`config.mk`:
```
export PLATFORM = asap7
export DESIGN_NAME = input_controller
export DESIGN_NICKNAME = d
export VERILOG_FILES = /design/src/rtl/input_controller.sv
export SDC_FILE = /design/constraint.sdc
export NUM_CORES = 1
export LEC_CHECK = 0
export BUFFER_PORTS_ARGS = -buffer_cell BUFx2_ASAP7_75t_R
export CAP_MARGIN = 20
export CORE_UTILIZATION = 42
export CORNER = WC
export CTS_CLUSTER_DIAMETER = 25
export CTS_CLUSTER_SIZE = 10
export DETAILED_ROUTE_END_ITERATION = 10
export SYNTH_ARGS = -nofsm -noshare
export SYNTH_HDL_FRONTEND = slang
export SYNTH_SLANG_ARGS = --single-unit
```
`constraint.sdc`:
```
# times in ps, capacitances in fF
create_clock -name clk -period 1110 [get_ports clk]
set_clock_uncertainty 5 [all_clocks]
set_input_delay 166.5 -clock clk [delete_from_list [all_inputs] [get_ports clk]]
set_output_delay 166.5 -clock clk [all_outputs]
set_load 2 [all_outputs]
```
`src/rtl/input_controller.sv`:
```
// NES-style serial gamepad reader: generates latch/shift-clock pulses and captures 8 active-low buttons per frame.
// Optional macro INPUT_CTRL_EDGE_EN turns button_data_out_tb into one-cycle press events.
`timescale 1ns/1ps

module input_controller #(
    parameter int unsigned HALF_PERIOD  = 300,
    parameter int unsigned FRAME_CYCLES = 500000
) (
    input  logic       clk,
    input  logic       reset,
    input  logic       button_data_in,
    output logic       latch_tb,
    output logic       pulse_tb,
    output logic       slow_clk_tb,
    output logic [3:0] button_data_out_tb,
    output logic [7:0] buttons,
    output logic       data_valid
);

    localparam int unsigned DIV_W   = $clog2(HALF_PERIOD);
    localparam int unsigned FRAME_W = $clog2(FRAME_CYCLES);
    localparam int unsigned STEP_W  = 5;
    localparam logic [DIV_W-1:0]   DIV_LAST   = DIV_W'(HALF_PERIOD - 1);
    localparam logic [FRAME_W-1:0] FRAME_LAST = FRAME_W'(FRAME_CYCLES - 1);
    localparam logic [STEP_W-1:0]  STEP_LATCH_OFF = STEP_W'(2);
    localparam logic [STEP_W-1:0]  STEP_SAMPLE_A  = STEP_W'(3);
    localparam logic [STEP_W-1:0]  STEP_LAST      = STEP_W'(19);

    typedef enum logic [1:0] {
        S_IDLE,
        S_LATCH,
        S_SHIFT,
        S_DONE
    } state_t;

    state_t              r_state;
    logic [1:0]          r_sync;
    logic [DIV_W-1:0]    r_div_cnt;
    logic                r_slow_clk;
    logic [FRAME_W-1:0]  r_frame_cnt;
    logic                r_pending;
    logic [STEP_W-1:0]   r_step;
    logic [7:0]          r_shift;
    logic                r_latch;
    logic                r_pulse;
    logic [3:0]          r_out;
    logic [7:0]          r_buttons;
    logic                r_data_valid;

    logic                w_tick;
    logic                w_rise;
    logic                w_frame_end;
    logic                w_sample;
    logic [STEP_W-1:0]   w_step_nxt;
    logic [2:0]          w_bit_idx;
    logic [3:0]          w_game_new;
    logic [3:0]          w_game_old;

    assign w_tick      = (r_div_cnt == DIV_LAST);
    assign w_rise      = w_tick && !r_slow_clk;
    assign w_frame_end = (r_frame_cnt == FRAME_LAST);
    assign w_sample    = ~r_sync[1];
    assign w_step_nxt  = r_step + STEP_W'(1);
    assign w_bit_idx   = 3'((w_step_nxt - STEP_SAMPLE_A) >> 1);
    assign w_game_new  = {r_shift[0], r_shift[5], r_shift[6], r_shift[7]};
    assign w_game_old  = {r_buttons[0], r_buttons[5], r_buttons[6], r_buttons[7]};

    // Two-flop synchronizer; idles at the released (high) level.
    always_ff @(posedge clk) begin
        if (reset) begin
            r_sync <= 2'b11;
        end else begin
            r_sync <= {r_sync[0], button_data_in};
        end
    end

    // Slow-clock divider; each terminal count is one tick.
    always_ff @(posedge clk) begin
        if (reset) begin
            r_div_cnt  <= '0;
            r_slow_clk <= 1'b0;
        end else if (w_tick) begin
            r_div_cnt  <= '0;
            r_slow_clk <= ~r_slow_clk;
        end else begin
            r_div_cnt  <= r_div_cnt + DIV_W'(1);
        end
    end

    always_ff @(posedge clk) begin
        if (reset) begin
            r_frame_cnt <= '0;
        end else if (w_frame_end) begin
            r_frame_cnt <= '0;
        end else begin
            r_frame_cnt <= r_frame_cnt + FRAME_W'(1);
        end
    end

    // Read sequencer: step index advances one per tick from latch rise.
    always_ff @(posedge clk) begin
        if (reset) begin
            r_state      <= S_IDLE;
            r_pending    <= 1'b0;
            r_step       <= '0;
            r_shift      <= '0;
            r_latch      <= 1'b0;
            r_pulse      <= 1'b0;
            r_out        <= '0;
            r_buttons    <= '0;
            r_data_valid <= 1'b0;
        end else begin
            r_data_valid <= 1'b0;
            if (w_frame_end && r_state == S_IDLE) begin
                r_pending <= 1'b1;
            end
            case (r_state)
                S_IDLE: begin
                    if (w_rise && r_pending) begin
                        r_state   <= S_LATCH;
                        r_pending <= 1'b0;
                        r_step    <= '0;
                        r_latch   <= 1'b1;
                    end
                end
                S_LATCH: begin
                    if (w_tick) begin
                        r_step <= w_step_nxt;
                        if (w_step_nxt == STEP_LATCH_OFF) begin
                            r_latch <= 1'b0;
                        end
                        if (w_step_nxt == STEP_SAMPLE_A) begin
                            r_shift[0] <= w_sample;
                            r_state    <= S_SHIFT;
                        end
                    end
                end
                S_SHIFT: begin
                    if (w_tick) begin
                        r_step  <= w_step_nxt;
                        r_pulse <= ~w_step_nxt[0];
                        if (w_step_nxt == STEP_LAST) begin
                            r_state      <= S_DONE;
                            r_buttons    <= r_shift;
                            r_data_valid <= 1'b1;
`ifdef INPUT_CTRL_EDGE_EN
                            r_out        <= w_game_new & ~w_game_old;
`else
                            r_out        <= w_game_new;
`endif
                        end else if (w_step_nxt[0]) begin
                            r_shift[w_bit_idx] <= w_sample;
                        end
                    end
                end
                S_DONE: begin
                    r_state <= S_IDLE;
`ifdef INPUT_CTRL_EDGE_EN
                    r_out   <= '0;
`endif
                end
                default: begin
                    r_state <= S_IDLE;
                end
            endcase
        end
    end

`ifndef INPUT_CTRL_EDGE_EN
    // Previous-frame snapshot only matters for press-event mode.
    logic w_unused_old;
    assign w_unused_old = ^w_game_old;
`endif

    assign latch_tb           = r_latch;
    assign pulse_tb           = r_pulse;
    assign slow_clk_tb        = r_slow_clk;
    assign button_data_out_tb = r_out;
    assign buttons            = r_buttons;
    assign data_valid         = r_data_valid;

endmodule

```
* Word-level counts from Yosys, hierarchy flattened
Index checks and enable logic that the tools add are counted.
W data, S select, Z words.
** Storage, ports and cells
- Flip-flop bits (word level) :: 62
- Input port bits :: 3
- Output and inout bits :: 16
** Operators by class
- $add $sub $neg :: 4
- Order comparisons :: 2
- Equal/unequal tests :: 17
- Multiplexer cells :: 26
- Bitwise logic cells :: 6
- Reductions and logical operators :: 20
** Operator list (number)
- $add A19 B1 Y19 const B :: 1
- $eq A19 B19 Y1 const B :: 1
- $ne A2 B2 Y1 const B :: 7
- $mux W1 :: 13
- $eq A5 B2 Y1 const B :: 2
- $mux W2 :: 5
- $mux W5 :: 2
- $pmux W5 S2 :: 1
- $add A9 B1 Y9 const B :: 1
- $eq A9 B9 Y1 const B :: 1
- $bwmux W8 :: 1
- $pmux W2 S4 :: 1
- $reduce_and A4 Y1 :: 2
- $not A1 Y1 :: 6
- $reduce_and A3 Y1 :: 2
- $reduce_and A6 Y1 :: 1
- $reduce_bool A2 Y1 :: 3
- $reduce_or A2 Y1 :: 3
- $add A5 B1 Y5 const B :: 1
- $eq A5 B5 Y1 const B :: 1
- $reduce_and A5 Y1 :: 1
- $eq A2 B2 Y1 const B :: 2
- $logic_and A1 B1 Y1 :: 4
- $lt A3 B4 Y1 const B :: 1
- other kinds (10) :: 12

* Logic depth before layout (Yosys ltp)
Gate-level depths: netlist of run 1.
- Depth in word-level cells :: 11
- Mapped depth :: 10
- Gate-level depth less buffers :: 5

* Worst setup path after synthesis of run 1
No wires, ideal clock.
- Path type :: register to register
- Start point :: reg r_div_cnt[2]
- End point :: reg r_out[2] (netlist: button_data_out_tb[2])
- Setup time :: 26.8 ps
- Arrival :: 434.7 ps
- Data required time :: 1078.2 ps
- Slack :: 643.4 ps
- Cell stages (with the launch flop) :: 11
- Buffers on the path :: 5
- Period minus slack after synthesis :: 466.6 ps
- Cells stage by stage :: DFFHQNx1 -> BUFx6f -> NAND2x1 -> OR5x1 -> BUFx6f -> OR4x1 -> BUFx6f -> BUFx12f -> NAND2x1 -> OA211x2 -> BUFx6f
** On the way
- Word-level cells in the longest chain between the ends :: 2
** RTL lines
- start: declaration :: line 38 : logic [DIV_W-1:0] r_div_cnt;
- start signal: assignment :: line 86 : r_div_cnt <= r_div_cnt + DIV_W'(1);
- $eq A9 B9 Y1 :: line 59 : assign w_tick = (r_div_cnt == DIV_LAST);
- $reduce_and A3 Y1 (no line)
- end signal: assignment :: line 149 : r_out <= w_game_new;
- end: declaration :: line 46 : logic [3:0] r_out;
No other way between the ends.
A chain may end at the register's enable or synchronous reset.

* Final worst setup path of run 1
Ends and elaborated chain as after synthesis.

==> results of run 1 <==
[routing by layer]
metal / vias to the layer above / track usage / wire, um
M5: 0 / 0.0193 / 12
M4: 13 / 0.0230 / 32
M7: - / 0 / 0
M3: 64 / 0.105 / 284
M2: 1250 / 0.121 / 255
M1: 1022 / - / -
M6: 0 / 0 / 0
[stage by stage]
step	power [mW]	instance area, sq um	cells	util	hold slack (ps)
3_5_place_dp	0.0545	40.6	368	0.428	69.4
4_1_cts	0.0969	42.7	384	0.449	66.0
6_report	0.0963	42.7	384	0.449	65.3
2_1_floorplan	0.0545	40.6	308	-	62.4
5_1_grt	0.0988	42.7	384	0.449	65.7
3_3_place_gp	0.0545	40.6	368	0.428	67.5
[layout make-up]
type                            count  area, sq um  share of cell area
Inverter                           32         1.40              0.0328
Timing Repair Buffer               19         1.39              0.0324
Clock buffer                       15         1.98              0.0464
Sequential cell                    58         16.9               0.396
Clock inverter                      1       0.0729             0.00171
Tap cell                           72         2.10              0.0492
Multi-Input combinational cell    187         18.8               0.441
[logic make-up (layout without fill, tap and decap cells)]
logic type / Yosys count / count (layout) / synth area share
AO/OA/AOI/OAI: 43 / 43 / 0.123
XOR/XNOR: 9 / 9 / 0.0359
buffers and inverters: 63 / 67 / 0.120
flip-flops: 58 / 58 / 0.417
AND/OR/NAND/NOR: 135 / 135 / 0.305
[where the power goes]
| group | leakage, nW | internal, mW | switching [mW] |
|---|---|---|---|
| Combinational | 367 | 0.00112 | 0.00117 |
| Clock | 37.4 | 0.0261 | 0.0177 |
| Sequential | 148 | 0.0489 | 0.000705 |
[cell usage in the layout, fill, tap and decap left out, drive strengths merged]
cell / n
AND2: 11
AND3: 26
AND4: 4
AO21: 2
AO32: 1
AOI21: 7
AOI221: 1
BUF: 34
DFFHQN: 58
INV: 33
NAND2: 33
NAND3: 1
NOR2: 4
OA21: 3
OA211: 12
OAI21: 17
OR2: 13
OR3: 26
OR4: 10
OR5: 7
XNOR2: 3
XOR2: 6
[state kept, by name, summed over array words and instances (netlist names)]
register	cells
pulse_tb	1
slow_clk_tb	1
latch_tb	1
r_div_cnt	9
r_frame_cnt	19
r_state	2
r_shift	8
data_valid	1
r_sync	2
button_data_out_tb	3
buttons	5
r_pending	1
r_step	5
[path summary, 6_finish.rpt]
kind	startpoint	slack, ps	cells past startpoint	to
worst max register to register	r_div_cnt[2]	587	5	button_data_out_tb[2]
worst min-delay path	r_sync[0]	65	1	r_sync[1]
worst max-delay path	r_div_cnt[2]	587	5	button_data_out_tb[2]
worst min register to register	r_sync[0]	65	1	r_sync[1]
==> impl_metrics.env, run 1 <==
export IMPL_status="complete, no violations"
export IMPL_ys_flop_type="DFFHQNx1"
export IMPL_nets=310
export IMPL_setup_viol_count_final=0
export IMPL_die_h_um=11.8
export IMPL_drive_above_1_share=0.269
export IMPL_dp_slack_ps=601
export IMPL_postCtsSetupBuffers=0
export IMPL_grt_usage=0.0546
export IMPL_cp_max_fo=17
export IMPL_core_area_sq_um=95.0
export IMPL_drv_slew=0
export IMPL_clk_pin_slew_worst_paths_ps=48
export IMPL_yosys_area_top_type_share=0.417
export IMPL_relSlewSlack=0.303
export IMPL_vias=2349
export IMPL_first_pass_iters=4
export IMPL_yosysMostFrequentCell="DFFHQNx1"
export IMPL_synth_largest_area_cell="DFFHQNx1"
export IMPL_cts_htree_levels=3
export IMPL_power_density_nw_per_um2=2260
export IMPL_synthToLayoutAreaGrowth_pct=5.14
export IMPL_yosys_warnings=1
export IMPL_leakage_nw=553
export IMPL_avgSynthCellArea_sq_um=0.132
export IMPL_n_antenna_cell=0
export IMPL_drt_iter0_drc=79
export IMPL_post_route_min_period_ps=523
export IMPL_hp_class="flop to flop"
export IMPL_gp_congestion=0.526
export IMPL_finalSetupTns_ps=0
export IMPL_cpMaxStageDelayCell="OR4x1"
export IMPL_cp_top_family="simple AND/OR/NAND/NOR gates"
export IMPL_die_x_um=11.8
export IMPL_core_rowCount=36
export IMPL_path_cells="NAND2x1 -> OR5x1 -> OR4x1 -> NAND2x1 -> OA211x2"
export IMPL_worstSetupStartpointType="flop"
export IMPL_clock_fmax_mhz=1910
export IMPL_clk_latency_ps=92
export IMPL_cap_violations=0
export IMPL_overflow=0
export IMPL_synthCells=308
export IMPL_grt_max_degree=23
export IMPL_grt_pass1_vias=2241
export IMPL_synth_commonest_cells="58 x DFFHQNx1, 33 x NAND2x1, 32 x INVx1"
export IMPL_async_flop_share=0
export IMPL_synth_area_leaders="DFFHQNx1 42%, NAND2x1 7.1%, AND3x1 5.6%, OR3x1 5.6%, OAI21x1 4.9%"
export IMPL_seq_area_frac_synth=0.417
export IMPL_syn_num_nets=311
export IMPL_path_class="flop to flop"
export IMPL_rsz0062_at_grt="no"
export IMPL_grt_pass1_wl_um=991
export IMPL_tightest_slew_ps=223
export IMPL_syn_area_sq_um=40.6
export IMPL_critPathMaxStageDelay_ps=143
export IMPL_max_vdd_ir_drop_v=0.000699
export IMPL_antenna_left=0
export IMPL_timing_final_crit_share=0.472
export IMPL_setup_slack_ps=587
export IMPL_endpoint_kind="flop"
export IMPL_hold_viol=0
export IMPL_hpwl_um=413
export IMPL_cts_sinks=58
export IMPL_ys_types=31
export IMPL_drc=0
export IMPL_fillCellCount=494
export IMPL_cp_required_ps=1173
export IMPL_totalWireLength_um=585
export IMPL_cpMostUsedCell="NAND2x1"
export IMPL_initial_utilization=0.427
export IMPL_io_buffers=18
export IMPL_crit_buf_inv=0
export IMPL_viasPerCell=6.12
export IMPL_synth_seq_cells=58
export IMPL_cts_buffers=9
export IMPL_crit_arrival_ps=586
export IMPL_cts_hold_buffers=0
export IMPL_root_buffer="BUFx2"
export IMPL_ctsResizeCount=0
export IMPL_wl_per_cell_um=1.52
export IMPL_pin_count=19
export IMPL_cts_max_path_buffers=2
export IMPL_die_area_sq_um=140
export IMPL_cts_tree="built"
No activity file was read; power rests on OpenSTA's default activity.
==> run 2, diff against run 1 <==
==> constraint.sdc (replaced) <==
# times in ps, capacitances in fF
create_clock -name clk -period 510 [get_ports clk]
set_clock_uncertainty 5 [all_clocks]
set_input_delay 76.5 -clock clk [delete_from_list [all_inputs] [get_ports clk]]
set_output_delay 76.5 -clock clk [all_outputs]
set_load 2 [all_outputs]
==> run 2 against run 1 <==
Against the previous run:
- register-to-register slack lost 540 ps
- sequential share of layout area shrank 0.054 points
- fmax grew 14%
- sequential power increased by 120%
- worst hold slack lost 50 ps
- critical endpoint is now r_shift[3]
==> impl_metrics.env, run 2 (synthesis gave the netlist of run 1 again) <==
export IMPL_status="complete, no violations"
export IMPL_worstSetupStartpoint="r_div_cnt[4]"
export IMPL_synthToLayoutAreaGrowth_pct=5.28
export IMPL_viasPerCell=6.09
export IMPL_first_pass_iters=3
export IMPL_die_area_sq_um=140
export IMPL_holdPathStages=2
export IMPL_reg_largest_list="r_frame_cnt: 19 flops, r_div_cnt: 9 flops, r_shift: 8 flops"
export IMPL_fillCellCount=488
export IMPL_post_route_min_period_ps=461
export IMPL_path_class="flop to flop"
export IMPL_cts_max_path_buffers=2
export IMPL_cts_tree="built"
export IMPL_rr_worst_depth=5
export IMPL_finalSetupTns_ps=0
export IMPL_drv_slew=0
export IMPL_tightest_slew_ps=120
export IMPL_cp_max_fo=9
export IMPL_n_antenna_cell=0
export IMPL_critPathMaxStageDelay_ps=122
export IMPL_worstSetupStartpointType="flop"
export IMPL_endpoint_kind="flop"
export IMPL_clock_fmax_mhz=2170
export IMPL_largest_reg_flops=19
export IMPL_ctsResizeCount=0
export IMPL_hold_end="r_shift[0]"
export IMPL_fin_total_pwr_uw=186
export IMPL_setup_viol_count_final=0
export IMPL_layout_common_cells="58 x DFFHQNx1, 33 x NAND2x1, 33 x BUFx2"
export IMPL_drc=0
export IMPL_cp_top_family="simple AND/OR/NAND/NOR gates"
export IMPL_hp_class="input port to flop"
export IMPL_grt_max_degree=21
export IMPL_pin_count=19
export IMPL_cp_required_ps=576
export IMPL_relSlewSlack=0.624
export IMPL_worstHoldStart="reset"
export IMPL_cts_buffers=9
export IMPL_dp_cells=374
export IMPL_antenna_left=0
export IMPL_drive_above_1_share=0.285
export IMPL_max_vdd_ir_drop_v=0.00141
export IMPL_final_common_cell="DFFHQNx1"
export IMPL_cts_sinks=58
export IMPL_root_buffer="BUFx2"
export IMPL_core_area_sq_um=95.0
export IMPL_clk_pin_slew_worst_paths_ps=47
export IMPL_regArea_sq_um=16.9
export IMPL_overflow=0
export IMPL_die_x_um=11.8
export IMPL_clk_latency_ps=94
export IMPL_vias=2383
export IMPL_cpMostUsedCell="OR5x1"
export IMPL_core_rowCount=36
export IMPL_multiInputGateArea_sq_um=18.8
export IMPL_initial_utilization=0.427
export IMPL_crit_buf_inv=0
export IMPL_cpMaxStageDelayCell="OR5x1"
export IMPL_io_buffers=18
export IMPL_nets=317
export IMPL_gp_congestion=0.512
export IMPL_wl_m4_um=43
export IMPL_rrSetupSlack_ps=49
export IMPL_drt_iter0_drc=72
export IMPL_rr_startpoint="r_div_cnt[4]"
export IMPL_postLayoutCoreUtil=0.450
export IMPL_grt_pass1_wl_um=991
export IMPL_hpwl_um=411
export IMPL_dp_slack_ps=57.3
export IMPL_cap_violations=0
export IMPL_wl_m2_um=248
export IMPL_rsz0062_at_grt="no"
export IMPL_top_register="r_frame_cnt"
export IMPL_wl_per_cell_um=1.44
export IMPL_timing_final_crit_share=0.904
export IMPL_cts_htree_levels=3
export IMPL_totalWireLength_um=563
export IMPL_instances_no_fill=391
export IMPL_route_m3_wl_um=255
export IMPL_power_density_nw_per_um2=4350
export IMPL_regToRegEndpoint="r_shift[3]"
export IMPL_leakage_nw=552
export IMPL_hold_viol=0
export IMPL_crit_arrival_ps=527
export IMPL_die_h_um=11.8
export IMPL_setup_slack_ps=49.1
export IMPL_grt_pass1_vias=2314
export IMPL_path_cells="NAND2x1 -> OR5x1 -> OR5x1 -> OAI21x1 -> AND3x1"
export IMPL_grt_usage=0.0553
==> run 2: cell types whose count changed in the layout (fill, tap and decap cells not counted), sizes merged <==
cell	previous run	this run
INV	33	35
BUF	34	39
==> run 2: worst reg2reg max path: cells and delay by family (launching register included) <==
| family | cells | stage delay, ps |
|---|---|---|
| AO/OA/AOI/OAI | 1 | 32 |
| flip-flops | 1 | 107 |
| AND/OR/NAND/NOR | 4 | 295 |
==> run 2: where the power goes <==
group | switching [mW] | internal, mW
clock | 0.0382 | 0.0341
sequential | 0.00130 | 0.106
combinational | 0.00279 | 0.00272
==> run 2: final cells by class <==
cell class	count	area share
Sequential cell	58	0.396
Clock inverter	3	0.00512
Inverter	32	0.0327
Timing Repair Buffer	26	0.0464
Multi-Input combinational cell	187	0.441
Tap cell	72	0.0491
Clock buffer	13	0.0304
==> run 2: what timing repair did <==
item                       in CTS  in global routing
setup endpoints to repair       0                  0
hold endpoints to repair        0                  1
hold buffers                    0                  1
setup buffers                   0                  0
==> run 2: worst max-delay path by stage <==
| stage | endpoint | slack [ps] | cells after the start |
|---|---|---|---|
| after floorplan | button_data_out_tb[2] | 43 | 10 |
| after global placement | r_shift[3] | 65 | 5 |
| after detailed placement | r_shift[1] | 57 | 5 |
| after CTS | r_shift[3] | 49 | 5 |
| after global routing | r_shift[1] | 37 | 5 |
| final | r_shift[3] | 49 | 5 |
==> run 2: metrics by stage <==
| stage | cell area [sq um] | hold WS [ps] |
|---|---|---|
| after floorplan | 40.6 | 62.4 |
| after global placement | 41.2 | 62.8 |
| after detailed placement | 41.2 | 63.5 |
| after CTS | 42.7 | 3.08 |
| after global routing | 42.7 | 5.42 |
| final | 42.7 | 14.9 |
==> run 2: routing by layer <==
| metal | vias up | part of all wire | global-route usage |
|---|---|---|---|
| M1 | 1036 | - | - |
| M6 | 0 | 0 | 0 |
| M3 | 89 | 0.45 | 0.0978 |
| M5 | 0 | 0.028 | 0.0256 |
| M2 | 1241 | 0.44 | 0.126 |
| M7 | - | 0 | 0 |
| M4 | 17 | 0.076 | 0.0250 |
==> run 3, diff against run 2 <==
--- a/config.mk
+++ b/config.mk
@@ -7,11 +7,15 @@
 export LEC_CHECK = 0
 export BUFFER_PORTS_ARGS = -buffer_cell BUFx2_ASAP7_75t_R
 export CAP_MARGIN = 20
+export CELL_PAD_IN_SITES_DETAIL_PLACEMENT = 0
+export CELL_PAD_IN_SITES_GLOBAL_PLACEMENT = 1
 export CORE_UTILIZATION = 42
 export CORNER = WC
+export CTS_BUF_LIST = BUFx16f_ASAP7_75t_R
 export CTS_CLUSTER_DIAMETER = 25
 export CTS_CLUSTER_SIZE = 10
 export DETAILED_ROUTE_END_ITERATION = 10
+export PLACE_DENSITY_LB_ADDON = 0.1
 export SYNTH_ARGS = -nofsm -noshare
 export SYNTH_HDL_FRONTEND = slang
 export SYNTH_SLANG_ARGS = --single-unit
==> run 3 against run 2 <==
Against the previous run:
- clock-buffer cell count down 4
- non-clock buffer count up 1
- sequential cell count unchanged
- critical path type unchanged
- largest cell class unchanged
==> impl_metrics.env, run 3 (synthesis gave the netlist of run 1 again) <==
export IMPL_status="complete, no violations"
export IMPL_pin_count=19
export IMPL_switchingPower_uw=51.9
export IMPL_clk_pin_slew_worst_paths_ps=14
export IMPL_die_h_um=11.8
export IMPL_relSlewSlack=0.648
export IMPL_io_buffers=18
export IMPL_reg_largest_list="r_frame_cnt: 19 flops, r_div_cnt: 9 flops, r_shift: 8 flops"
export IMPL_power_density_nw_per_um2=5850
export IMPL_cp_max_fo=9
export IMPL_setup_viol_count_final=0
export IMPL_initial_utilization=0.427
export IMPL_finalSetupTns_ps=0
export IMPL_seqPwrFrac=0.423
export IMPL_hold_viol=0
export IMPL_place_area_sq_um=41.2
export IMPL_regArea_sq_um=16.9
export IMPL_die_x_um=11.8
export IMPL_clock_fmax_mhz=2200
export IMPL_cts_tree="built"
export IMPL_synthToLayoutAreaGrowth_pct=9.52
export IMPL_first_pass_iters=3
export IMPL_drc=0
export IMPL_leakage_nw=596
export IMPL_combPwrFrac=0.022
export IMPL_postCtsSetupBuffers=0
export IMPL_grt_usage=0.0561
export IMPL_critPathMaxStageDelay_ps=125
export IMPL_post_route_min_period_ps=455
export IMPL_nets=318
export IMPL_grt_pass1_vias=2367
export IMPL_internal_power_uw=208
export IMPL_final_cell_area_sq_um=44.5
export IMPL_drt_iter0_drc=40
export IMPL_grt_max_degree=18
export IMPL_viasPerCell=6.22
export IMPL_root_buffer="BUFx16f"
export IMPL_critPathCapture="r_shift[3]"
export IMPL_n_antenna_cell=0
export IMPL_antenna_left=0
export IMPL_hpwl_um=421
export IMPL_postLayoutCoreUtil=0.468
export IMPL_whs_ps=47.9
export IMPL_regToRegEndpoint="r_shift[3]"
export IMPL_rsz0062_at_grt="no"
export IMPL_cts_sinks=58
export IMPL_grt_pass1_wl_um=1020
export IMPL_overflow=0
export IMPL_timing_final_crit_share=0.891
export IMPL_swShare=0.199
export IMPL_fillCellCount=502
export IMPL_worstSetupStartpointType="flop"
export IMPL_die_area_sq_um=140
export IMPL_final_common_cell="DFFHQNx1"
export IMPL_core_rowCount=36
export IMPL_rrSetupSlack_ps=55
export IMPL_layout_common_cells="58 x DFFHQNx1, 33 x INVx1, 33 x NAND2x1"
export IMPL_hp_class="input port to flop"
export IMPL_top_register="r_frame_cnt"
export IMPL_cpMostUsedCell="OR5x1"
export IMPL_multiInputGateArea_sq_um=18.8
export IMPL_clk_latency_ps=64
export IMPL_cap_violations=0
export IMPL_tightest_slew_ps=113
export IMPL_path_class="flop to flop"
export IMPL_cts_htree_levels=3
export IMPL_rr_startpoint="r_div_cnt[4]"
export IMPL_cts_max_path_buffers=2
export IMPL_cpMaxStageDelayCell="OR5x1"
export IMPL_vias=2432
export IMPL_wl_per_cell_um=1.50
export IMPL_max_vdd_ir_drop_v=0.00203
export IMPL_cp_required_ps=546
export IMPL_worstSetupStartpoint="r_div_cnt[4]"
export IMPL_gp_congestion=0.527
export IMPL_cts_hold_buffers=0
export IMPL_largest_reg_flops=19
export IMPL_core_area_sq_um=95.0
export IMPL_path_cells="NAND2x1 -> OR5x1 -> OR5x1 -> OAI21x1 -> AND3x1"
export IMPL_crit_arrival_ps=490
export IMPL_totalWireLength_um=585
export IMPL_ctsResizeCount=0
export IMPL_endpoint_kind="flop"
export IMPL_drive_above_1_share=0.282
export IMPL_rr_worst_depth=5
export IMPL_power_frac_clock=0.555
export IMPL_cts_buffers=9
export IMPL_fin_total_pwr_uw=260
export IMPL_drv_slew=0
==> run 3: metrics by stage <==
step	cells	setup slack, ps
2_1_floorplan	308	43.4
3_3_place_gp	376	63.2
3_5_place_dp	376	54.6
4_1_cts	391	56.8
5_1_grt	391	44.3
6_report	391	55.4
==> run 3: final cells by class <==
type | instances | share of cell area
Inverter | 32 | 0.0315
Timing Repair Buffer | 27 | 0.0446
Clock inverter | 6 | 0.00787
Multi-Input combinational cell | 187 | 0.424
Sequential cell | 58 | 0.380
Tap cell | 72 | 0.0472
Clock buffer | 9 | 0.0649
==> run 3: worst min path at each step <==
stage,cells after the start,from,slack (ps),end
floorplan,1,r_sync[0],62,r_sync[1]
global placement,1,r_sync[0],63,r_sync[1]
detailed placement,1,r_sync[0],63,r_sync[1]
CTS,2,button_data_in,47,r_sync[0]
global route,2,button_data_in,47,r_sync[0]
finish,2,button_data_in,48,r_sync[0]
==> run 3: worst max-delay path, delay by kind of cell (launching register included) <==
family / cells / cell delay, ps
simple gates: 4 / 296
flops: 1 / 96
compound gates: 1 / 32
==> run 3: power groups by stage <==
stage | Combinational [mW] | Clock (mW) | Sequential [mW]
after floorplan | 0.00563 | 0 | 0.112
after global placement | 0.00578 | 0 | 0.112
after detailed placement | 0.00583 | 0 | 0.113
after CTS | 0.00584 | 0.146 | 0.110
after global routing | 0.00613 | 0.150 | 0.110
final | 0.00573 | 0.145 | 0.110
==> run 3: layer usage <==
metal	share of wire	routed length, um	global-route usage	vias up
M3	0.48	278	0.110	76
M1	-	-	-	1037
M5	0.022	13	0.0247	0
M2	0.44	259	0.124	1304
M4	0.056	33	0.0163	15
M7	0	0	0	-
M6	0	0	0	0
